--- config.mk ---
export PLATFORM = ihp-sg13g2
export DESIGN_NAME = gmii_rx
export DESIGN_NICKNAME = d
export VERILOG_FILES = /design/src/rtl/gmii_rx.sv
export SDC_FILE = /design/constraint.sdc
export NUM_CORES = 1
export LEC_CHECK = 0
export BUFFER_PORTS_ARGS = -buffer_cell sg13g2_buf_1
export CORE_MARGIN = 24
export CORE_UTILIZATION = 50
export DETAILED_ROUTE_END_ITERATION = 10
export GPL_ROUTABILITY_DRIVEN = 0
export PLACE_DENSITY_LB_ADDON = 0.2
export RECOVER_POWER = 100
export SYNTH_ARGS = -nofsm -noshare
export SYNTH_HDL_FRONTEND = slang
export SYNTH_SLANG_ARGS = --single-unit
--- constraint.sdc ---
create_clock -name gmii_rx_clk -period 1.3 [get_ports gmii_rx_clk]
set_input_delay 0.13 -clock gmii_rx_clk [delete_from_list [all_inputs] [get_ports gmii_rx_clk]]
set_output_delay 0.13 -clock gmii_rx_clk [all_outputs]
set_load 0.02 [all_outputs]
--- src/rtl/gmii_rx.sv ---
// +----------------------------------------------------------------------+
// | gmii_rx : GMII receive framer with preamble strip and CRC-32 check    |
// | Revision: 1.0                                                         |
// +----------------------------------------------------------------------+
`default_nettype none

module gmii_rx (
  input  logic        gmii_rx_clk,
  input  logic        sys_rst,
  input  logic        gmii_rx_dv,
  input  logic        gmii_rx_er,
  input  logic [7:0]  gmii_rxd,
  input  logic        fifo_full,
  output logic        fifo_dv,
  output logic [7:0]  fifo_dout,
  output logic        fifo_sof,
  output logic        fifo_eof,
  output logic        fifo_crc_ok,
  output logic        fifo_err,
  output logic [15:0] drop_cnt
);

  localparam logic [1:0] IDLE = 2'd0;
  localparam logic [1:0] PRE  = 2'd1;
  localparam logic [1:0] DATA = 2'd2;
  localparam logic [1:0] DROP = 2'd3;

  localparam logic [31:0] c_crc_poly    = 32'hEDB8_8320;
  localparam logic [31:0] c_crc_residue = 32'hDEBB_20E3;
  localparam logic [10:0] c_cnt_max     = 11'h7FF;
  localparam logic [10:0] c_len_min     = 11'd64;
  localparam logic [10:0] c_len_max     = 11'd1522;

  logic [1:0]  r_state;
  logic [7:0]  r_hold;
  logic        r_held;
  logic        r_first;
  logic        r_er;
  logic [31:0] r_crc;
  logic [10:0] r_cnt;

  logic [31:0] w_crc_next;
  logic        w_len_bad;

  function automatic logic [31:0] crc_byte(input logic [31:0] crc, input logic [7:0] d);
    logic [31:0] c;
    c = crc ^ {24'h0, d};
    for (int k = 0; k < 8; k++) begin
      c = c[0] ? ((c >> 1) ^ c_crc_poly) : (c >> 1);
    end
    return c;
  endfunction

  assign w_crc_next = crc_byte(r_crc, gmii_rxd);
  assign w_len_bad  = (r_cnt < c_len_min) || (r_cnt > c_len_max);

  always_ff @(posedge gmii_rx_clk) begin
    if (sys_rst) begin
      r_state     <= IDLE;
      r_hold      <= 8'h00;
      r_held      <= 1'b0;
      r_first     <= 1'b0;
      r_er        <= 1'b0;
      r_crc       <= 32'h0;
      r_cnt       <= 11'd0;
      fifo_dv     <= 1'b0;
      fifo_dout   <= 8'h00;
      fifo_sof    <= 1'b0;
      fifo_eof    <= 1'b0;
      fifo_crc_ok <= 1'b0;
      fifo_err    <= 1'b0;
      drop_cnt    <= 16'h0000;
    end else begin
      fifo_dv     <= 1'b0;
      fifo_sof    <= 1'b0;
      fifo_eof    <= 1'b0;
      fifo_crc_ok <= 1'b0;
      fifo_err    <= 1'b0;
      case (r_state)
        IDLE: begin
          if (gmii_rx_dv && gmii_rxd == 8'h55) r_state <= PRE;
        end
        PRE: begin
          if (!gmii_rx_dv) begin
            r_state <= IDLE;
          end else if (gmii_rxd == 8'hD5) begin
            r_state <= DATA;
            r_crc   <= 32'hFFFF_FFFF;
            r_cnt   <= 11'd0;
            r_er    <= 1'b0;
            r_held  <= 1'b0;
            r_first <= 1'b1;
          end else if (gmii_rxd != 8'h55) begin
            r_state <= DROP;
          end
        end
        DATA: begin
          if (gmii_rx_dv) begin
            // A blocked write truncates the frame; the rest of it is discarded in DROP.
            if (r_held && fifo_full) begin
              drop_cnt <= drop_cnt + 16'd1;
              r_state  <= DROP;
            end else begin
              if (r_held) begin
                fifo_dv   <= 1'b1;
                fifo_dout <= r_hold;
                fifo_sof  <= r_first;
                r_first   <= 1'b0;
              end
              r_hold <= gmii_rxd;
              r_held <= 1'b1;
              r_crc  <= w_crc_next;
              if (r_cnt != c_cnt_max) r_cnt <= r_cnt + 11'd1;
              if (gmii_rx_er) r_er <= 1'b1;
            end
          end else begin
            r_state <= IDLE;
            r_held  <= 1'b0;
            if (r_held) begin
              if (fifo_full) begin
                drop_cnt <= drop_cnt + 16'd1;
                r_state  <= DROP;
              end else begin
                fifo_dv     <= 1'b1;
                fifo_dout   <= r_hold;
                fifo_sof    <= r_first;
                fifo_eof    <= 1'b1;
                fifo_crc_ok <= (r_crc == c_crc_residue);
                fifo_err    <= r_er || w_len_bad;
                r_first     <= 1'b0;
              end
            end
          end
        end
        DROP: begin
          if (!gmii_rx_dv) r_state <= IDLE;
        end
        default: r_state <= IDLE;
      endcase
    end
  end

endmodule

`default_nettype wire

==> impl_metrics.yaml, run 1 <==
setup_path:
  start_kind: "flop"
  rrSetupSlack_ns: -0.006
  r2r-start: "r_crc[1]"
  crit_arrival_ns: 1.50
  path_max_fanout: 3
  timing_worst_setup_path_type: "reg -> reg"
  end_kind: "flop"
  crit_start: "r_crc[1]"
  cp.required_ns: 1.49
timing:
  rsz0062_at_grt: "true"
  relSlewSlack: 0.8780
  finalSetupTns_ns: -0.006044
  post-route-min-period_ns: 1.306
  hold-worst-slack_ns: 0.02122
  tightest_slew_ns: 0.3060
  fin_ws_ns: -0.006044
  drv_fanout: 1
  hold_violations: 0
  skew_ns: 0.003655
  setup_viol: 1
  finalCritPeriodShare: 1.005
  max_freq_ghz: 0.7657
  slew_violations: 0
logic_synthesis:
  muxShareOfSynthArea: 0
  yosysTopAreaCellShare: 0.5187
  synthCells: 464
  synth_xor_area_frac: 0.1663
  ys_top_cells_by_count: "dfrbpq_1 (85), xnor2_1 (67), nand2_1 (49)"
  yosysUniqueCellTypes: 27
  synth_simple_gate_area_frac: 0.1598
  synth_area_um2: 8029
  ys_ff_latch: 85
  avgSynthCellArea_um2: 17.30
  synth_most_common_cell: "dfrbpq_1"
  synth-main-ff-cell: "dfrbpq_1"
  synth_comb_area_leader: "XOR/XNOR gates"
  synth_area_leaders: "dfrbpq_1 (52%), xnor2_1 (12%), a221oi_1 (4.9%)"
  yosysTopAreaCell: "dfrbpq_1"
  yosys_warnings: 1
  synth-seq-area-share: 0.5187
  synth_compound_area_frac: 0.1078
min_path:
  min_path_type: "in -> reg"
  hp-start: "gmii_rxd[6]"
status:
  status: "finished, violations left"
  violations: "max-fanout violations, negative setup slack"
floorplanning:
  ioPinCount: 42
  fp.dieArea_um2: 30530
  nWellTaps: 0
  die_h_um: 174.7
  initial_core_util: 0.5258
  fp.dieW_um: 174.7
  rows: 32
  coreArea_um2: 15270
detailed_routing:
  drt_iter0_drc: 236
  antenna_left: 0
  drc: 0
  first_pass_iters: 4
  metal2_length_um: 8343
  wl_per_cell_um: 21.32
  routed-wl-metal3_um: 6358
  wl_metal4_um: 310
  drt_wl_total_um: 15010
  viasPerCell: 5.395
  num_vias: 3798
cts:
  cts_sinks: 85
  cts_tree: "built"
  root_buffer: "buf_4"
  cts.htree.levels: 4
  cts_buffer_depth: 2
  clk_pin_slew_ns: 0.04
  clk_latency_ns: 0.33
  cts_inserted_buffers: 17
grt:
  antenna_found_initial: 0
  grt_max_degree: 17
  grt_pass1_wl_um: 23490
  gr-total-overflow: 0
  track_usage: 0.06606
  grt_pass1_vias: 3775
pwr:
  vdd_drop_max_uv: 8257
  p_leak_nw: 371.3
  powerDensity_nw_per_um2: 547.7
finish:
  antennaDiodeCount: 0
  final_net_count: 708
  layout-drive-gt1-share: 0.07102
  final_util: 0.6674
  area_growth_pct: 26.94
placed_design:
  dp_hpwl_um: 11420
  io_buffers: 41
flow_run:
  cap_violations: 0
==> path summary, 6_finish.rpt <==
path         depth (start not counted)   endpoint
max                                  7  r_crc[19]
max reg2reg                          7  r_crc[19]
min                                  3  r_hold[6]
min reg2reg                          1   fifo_sof
==> stage by stage <==
step	instance area [um^2]	worst slack, ns	cells	power, mW
after floorplan	8640	-0.1013	548	3.815
after global placement	9391	-0.05142	644	3.918
after detailed placement	9391	-0.1021	644	3.918
after CTS	9928	-0.001224	680	5.572
after global routing	10190	-0.1235	704	5.758
final	10190	-0.006044	704	5.582
==> layout make-up <==
type,count,area (um^2)
fillers,735,5079
flip-flops and latches,85,4171
multi-input cells,319,3507
repair buffers,153,1259
tie cells,85,616.9
clock buffers,17,391.9
inverters,34,185.1
clock inverters,11,59.88
==> per-layer routing <==
layer / up-vias / part of all wire / track usage
Metal1: 2023 / - / -
Metal2: 1688 / 0.56 / 0.1676
Metal3: 87 / 0.42 / 0.1036
Metal4: 0 / 0.021 / 0
Metal5: - / 0 / 0
==> kinds of logic after synthesis <==
group                     after synthesis
AOI/OAI and AO/OA                      78
and+or+nand+nor                       149
xor gates and xnor gates               92
buffers and inverters                  59
other                                   1
DFF                                    85
==> cell usage in the layout, fill, tap and decap left out, types with 7 or more instances in the layout <==
master | synthesis | routed
buf_1 | 21 | 128
tiehi | 1 | 85
dfrbpq_1 | 85 | 81
xnor2_1 | 67 | 67
nand2_1 | 49 | 47
inv_1 | 34 | 45
nor2_1 | 37 | 37
a21oi_1 | 30 | 30
a221oi_1 | 27 | 27
xor2_1 | 25 | 25
buf_8 | 0 | 21
o21ai_1 | 16 | 16
buf_2 | 4 | 15
nand3_1 | 12 | 12
nand4_1 | 10 | 10
nand2b_1 | 8 | 8
nor4_1 | 8 | 7
==> report_power, final <==
group          internal, mW  switching [mW]
Combinational         0.180           0.222
Clock                 0.953           0.690
Sequential             3.54        0.000575
==> critical path: stages, from the launching register on <==
cell      delay [ns]
dfrbpq_2        0.19
xnor2_1         0.15
xnor2_1         0.13
buf_2           0.12
xor2_1          0.15
xor2_1          0.17
xor2_1          0.12
a221oi_1        0.14
==> repair_timing <==
action                                  in CTS  in global routing
endpoints found under the hold margin        2                  0
setup buffers                                6                 24
hold buffers                                 2                  0
pin swaps                                   10                 32
endpoints found under the setup margin      17                 54
gates resized for setup                      2                 21
==> state kept, by name, indices dropped and copies added, names as in the netlist, 2 cells and up <==
name       count
r_crc         32
drop_cnt      16
r_cnt         11
fifo_dout      8
r_hold         8
r_state        2
No activity file was read; power rests on OpenSTA's default activity.
==> inputs of run 2 (changes only) <==
--- a/config.mk
+++ b/config.mk
@@ -12,6 +12,7 @@
 export GPL_ROUTABILITY_DRIVEN = 0
 export PLACE_DENSITY_LB_ADDON = 0.2
 export RECOVER_POWER = 100
+export REMOVE_ABC_BUFFERS = 1
 export SYNTH_ARGS = -nofsm -noshare
 export SYNTH_HDL_FRONTEND = slang
 export SYNTH_SLANG_ARGS = --single-unit
==> run 2 against run 1 <==
  * The flow still finishes with violations (max-fanout violations, negative setup slack)
  * Core utilization increased by 1.4 points
  * Critical path depth increased by 4
  * Via count increased by 2.2%
  * First-iteration DRC count decreased by 25%
  * Clock-buffer cell count unchanged
  * Largest cell class unchanged
  * Highest routed layer is now Metal5
==> impl_metrics.yaml, run 2 (synthesis gave the netlist of run 1 again) <==
detailed_routing:
  viasPerCell: 5.446
  drt_iter0_drc: 177
  drc: 0
  first_pass_iters: 4
  wl_per_cell_um: 21.63
  antenna_left: 0
  num_vias: 3883
  drt_wl_total_um: 15420
setup_path:
  cp.required_ns: 1.50
  path_max_fanout: 8
  rrSetupSlack_ns: -0.004
  timing_worst_setup_path_type: "reg -> reg"
  start_kind: "flop"
  end_kind: "flop"
  crit_arrival_ns: 1.50
timing:
  drv_fanout: 1
  hold-worst-slack_ns: 0.01997
  rsz0062_at_grt: "true"
  hold_violations: 0
  slew_violations: 0
  skew_ns: 0.004674
  post-route-min-period_ns: 1.304
  finalCritPeriodShare: 1.003
  setup_viol: 2
  finalSetupTns_ns: -0.003892
  fin_ws_ns: -0.003723
  max_freq_ghz: 0.7670
  relSlewSlack: 0.8771
  tightest_slew_ns: 0.3081
pwr:
  p_leak_nw: 359.6
  powerDensity_nw_per_um2: 537.4
  vdd_drop_max_uv: 13220
finish:
  final_common_cell: "buf_1"
  layout_common_cells: "buf_1 (122), tiehi (85), dfrbpq_1 (81), xnor2_1 (67), inv_1 (45)"
  reg.largest.list: "r_crc (32), drop_cnt (16), r_cnt (11)"
  antennaDiodeCount: 0
  regMostFlops: "r_crc"
  final_net_count: 717
  largest_reg_flops: 32
  layout-drive-gt1-share: 0.09818
  area_growth_pct: 29.69
  nFillCells: 717
  final_cell_area_um2: 10410
grt:
  grt_max_degree: 17
  grt_use_metal2: 0.1796
  grt_pass1_vias: 3963
  gr-total-overflow: 0
  gr-usage-metal3: 0.1033
  antenna_found_initial: 0
  track_usage: 0.06921
  use_metal4: 0.002607
  grt.busiest_layer: "Metal2"
  grt_pass1_wl_um: 24650
cts:
  cts.htree.levels: 4
  cts_inserted_buffers: 17
  cts_buffer_depth: 2
  cts_sinks: 85
  root_buffer: "buf_4"
  clk_latency_ns: 0.34
  cts_tree: "built"
  clk_pin_slew_ns: 0.04
floorplanning:
  ioPinCount: 42
  coreArea_um2: 15270
  initial_core_util: 0.5258
  rows: 32
  fp.dieArea_um2: 30530
  die_h_um: 174.7
  nWellTaps: 0
  fp.dieW_um: 174.7
status:
  violations: "max-fanout violations, negative setup slack"
  status: "finished, violations left"
placed_design:
  dp_hpwl_um: 11620
  post-place-ws_ns: -0.05690
  placedInstanceArea_um2: 9437
  io_buffers: 41
flow_run:
  cap_violations: 0
min_path:
  min_path_type: "in -> reg"
## run 2: path summary, 6_finish.rpt
check,startpoint,endpoint,cells past startpoint
worst min register to register,r_first,fifo_sof,1
worst min-delay path,gmii_rxd[4],r_hold[4],3
worst max-delay path,r_state[1],r_crc[3],11
worst max register to register,r_state[1],r_crc[3],11
## run 2: worst max-delay path, cell delays in order (launching register included)
cell,delay [ns]
dfrbpq_1,0.19
buf_2,0.09
nor2b_2,0.11
nand3_1,0.13
buf_1,0.10
buf_2,0.08
nand2_2,0.03
nand2_2,0.05
buf_8,0.11
buf_4,0.08
buf_8,0.07
a221oi_1,0.13
## run 2: routing by layer
layer,up-vias,share of wire,wire length (um)
Metal1,2048,-,-
Metal2,1742,0.55,8435
Metal3,91,0.41,6320
Metal4,2,0.042,653
Metal5,-,0.00078,12
## run 2: cell type report
type / count / area, um^2 / share of cell area
Clock buffer: 17 / 391.9 / 0.03764
Clock inverter: 11 / 59.88 / 0.005750
Inverter: 34 / 185.1 / 0.01777
Multi-Input combinational cell: 319 / 3540 / 0.3400
Sequential cell: 85 / 4171 / 0.4006
Tie cell: 85 / 616.9 / 0.05924
Timing Repair Buffer: 162 / 1448 / 0.1390
## run 2: power by group
group / internal, mW / total [mW] / switching, mW
Sequential: 3.54 / 3.54 / 0.000567
Combinational: 0.174 / 0.400 / 0.226
Clock: 0.954 / 1.66 / 0.706
## run 2: through the flow
stage	util	cells	total power, mW
floorplan	-	523	3.797
global placement	0.6180	648	3.920
detailed placement	0.6180	648	3.923
CTS	0.6573	691	5.590
global route	0.6819	713	5.772
finish	0.6819	713	5.596
## run 2: what timing repair did
item,CTS,global route
setup buffers,12,22
pin swaps,6,69
setup endpoints to repair,23,58
hold buffers,3,2
gates resized for setup,3,37
endpoints found under the hold margin,3,2
==> inputs of run 3 (changes only) <==
--- a/config.mk
+++ b/config.mk
@@ -8,6 +8,7 @@
 export BUFFER_PORTS_ARGS = -buffer_cell sg13g2_buf_1
 export CORE_MARGIN = 24
 export CORE_UTILIZATION = 50
+export CTS_BUF_LIST = sg13g2_buf_8
 export DETAILED_ROUTE_END_ITERATION = 10
 export GPL_ROUTABILITY_DRIVEN = 0
 export PLACE_DENSITY_LB_ADDON = 0.2
==> run 3 against run 2 <==
  * The flow still finishes with violations (max-fanout violations, negative setup slack)
  * Design area fell by 0.63%
  * Wire length fell by 0.39%
  * Non-clock buffer count fell by 4
  * Clock skew barely moved
  * Clock-buffer cell count did not move
  * Critical endpoint unchanged
==> impl_metrics.yaml, run 3 (synthesis gave the netlist of run 1 again) <==
setup_path:
  cp-endpoint: "r_crc[3]"
  r2r-start: "r_state[1]"
  critPathMaxStageDelay_ns: 0.18
  cp.required_ns: 1.39
  path_max_fanout: 8
  crit_arrival_ns: 1.39
  rrSetupSlack_ns: -0.004
  critPathSlowestCell: "dfrbpq_1"
  timing_worst_setup_path_type: "reg -> reg"
  crit_start: "r_state[1]"
  start_kind: "flop"
  end_kind: "flop"
  r2r_cells: 11
  regToRegEndpoint: "r_crc[3]"
  path_cells: "buf_2, nor2b_2, nand3_1, buf_1, buf_2, nand2_2, nand2_2, buf_8, buf_4, buf_8, a221oi_1"
timing:
  hold_violations: 0
  rsz0062_at_grt: "true"
  relSlewSlack: 0.8791
  tightest_slew_ns: 0.3031
  fin_ws_ns: -0.003820
  slew_violations: 0
  finalSetupTns_ns: -0.004918
  setup_viol: 2
  max_freq_ghz: 0.7670
  drv_fanout: 1
  post-route-min-period_ns: 1.304
  finalCritPeriodShare: 1.003
  skew_ns: 0.004428
finish:
  largest_reg_flops: 32
  reg.largest.list: "r_crc (32), drop_cnt (16), r_cnt (11)"
  antennaDiodeCount: 0
  layout_common_cells: "buf_1 (123), tiehi (85), dfrbpq_1 (81), xnor2_1 (67), inv_1 (45)"
  final_common_cell: "buf_1"
  final_net_count: 713
  area_growth_pct: 28.88
  regMostFlops: "r_crc"
  layout-drive-gt1-share: 0.09873
  layoutNonFillerInstCount: 709
  final_cell_area_um2: 10350
detailed_routing:
  wl_per_cell_um: 21.67
  drt_iter0_drc: 203
  drt_wl_total_um: 15360
  num_vias: 3849
  viasPerCell: 5.429
  first_pass_iters: 4
  antenna_left: 0
  drc: 0
floorplanning:
  die_h_um: 174.7
  fp.dieW_um: 174.7
  fp.dieArea_um2: 30530
  initial_core_util: 0.5258
  ioPinCount: 42
  coreArea_um2: 15270
  nWellTaps: 0
  rows: 32
cts:
  cts.htree.levels: 4
  clk_pin_slew_ns: 0.03
  clk_latency_ns: 0.23
  holdBufCountCts: 0
  cts_sinks: 85
  cts_tree: "built"
  root_buffer: "buf_8"
  cts_inserted_buffers: 17
  cts_buffer_depth: 2
grt:
  grt_pass1_vias: 3941
  grt_pass1_wl_um: 24550
  antenna_found_initial: 0
  grt_max_degree: 17
  track_usage: 0.06905
  gr-total-overflow: 0
placed_design:
  dp.cells: 648
  dp_hpwl_um: 11620
  placedInstanceArea_um2: 9437
  post-place-ws_ns: -0.05690
  io_buffers: 41
pwr:
  vdd_drop_max_uv: 14760
  total_power_mw: 5.615
  p_leak_nw: 362.4
  powerDensity_nw_per_um2: 542.7
status:
  status: "finished, violations left"
  violations: "max-fanout violations, negative setup slack"
flow_run:
  cap_violations: 0
min_path:
  min_path_type: "in -> reg"
  min_path_cells: 3
[run 3: changes by cell type in the layout (fill, tap and decap cells not counted)]
cell	change
buf_4	-1
buf_1	+1
buf_8	+1
dlygate4sd3_1	-5
[run 3: layer usage]
| layer | vias to the layer above | track usage | wire length (um) |
|---|---|---|---|
| Metal5 | - | 0 | 8 |
| Metal4 | 2 | 0.002607 | 426 |
| Metal3 | 77 | 0.1029 | 6242 |
| Metal2 | 1731 | 0.1795 | 8683 |
| Metal1 | 2039 | - | - |
[run 3: report_power, final]
part | switching (mW) | internal, mW
clock | 0.707 | 0.977
sequential | 0.000583 | 3.54
combinational | 0.225 | 0.166
total | 0.932 | 4.68
[run 3: critical path, delay by kind of cell (launching register included)]
kind | cells | cell delay [ns]
buf+inv | 6 | 0.53
simple gates | 4 | 0.32
flops | 1 | 0.18
compound gates | 1 | 0.13
[run 3: worst min-delay path by stage]
stage | start | endpoint | slack [ns]
after floorplan | sys_rst | drop_cnt[15] | 0.18
after global placement | r_first | fifo_sof | 0.27
after detailed placement | r_first | fifo_sof | 0.27
after CTS | gmii_rx_er | r_er | 0.07
after global routing | gmii_rx_er | r_er | 0.05
final | gmii_rx_er | r_er | 0.07
[run 3: metrics by stage]
stage                       util  hold slack [ns]
final                     0.6776          0.07267
after global routing      0.6776          0.05473
after CTS                 0.6547          0.06907
after detailed placement  0.6180           0.2705
after global placement    0.6180           0.2665
after floorplan                -           0.1827
[run 3: what timing repair did]
| item | 4_1_cts | 5_1_grt |
|---|---|---|
| pin swaps | 6 | 69 |
| gates resized for setup | 3 | 37 |
| setup buffers | 12 | 22 |
| setup endpoints to repair | 22 | 58 |
[run 3: layout make-up]
class	instances	area [um^2]
Clock inverter	11	59.88
Inverter	34	185.1
Sequential cell	85	4171
Tie cell	85	616.9
Fill cell	721	4922
Multi-Input combinational cell	319	3540
Clock buffer	17	401.0
Timing Repair Buffer	158	1374
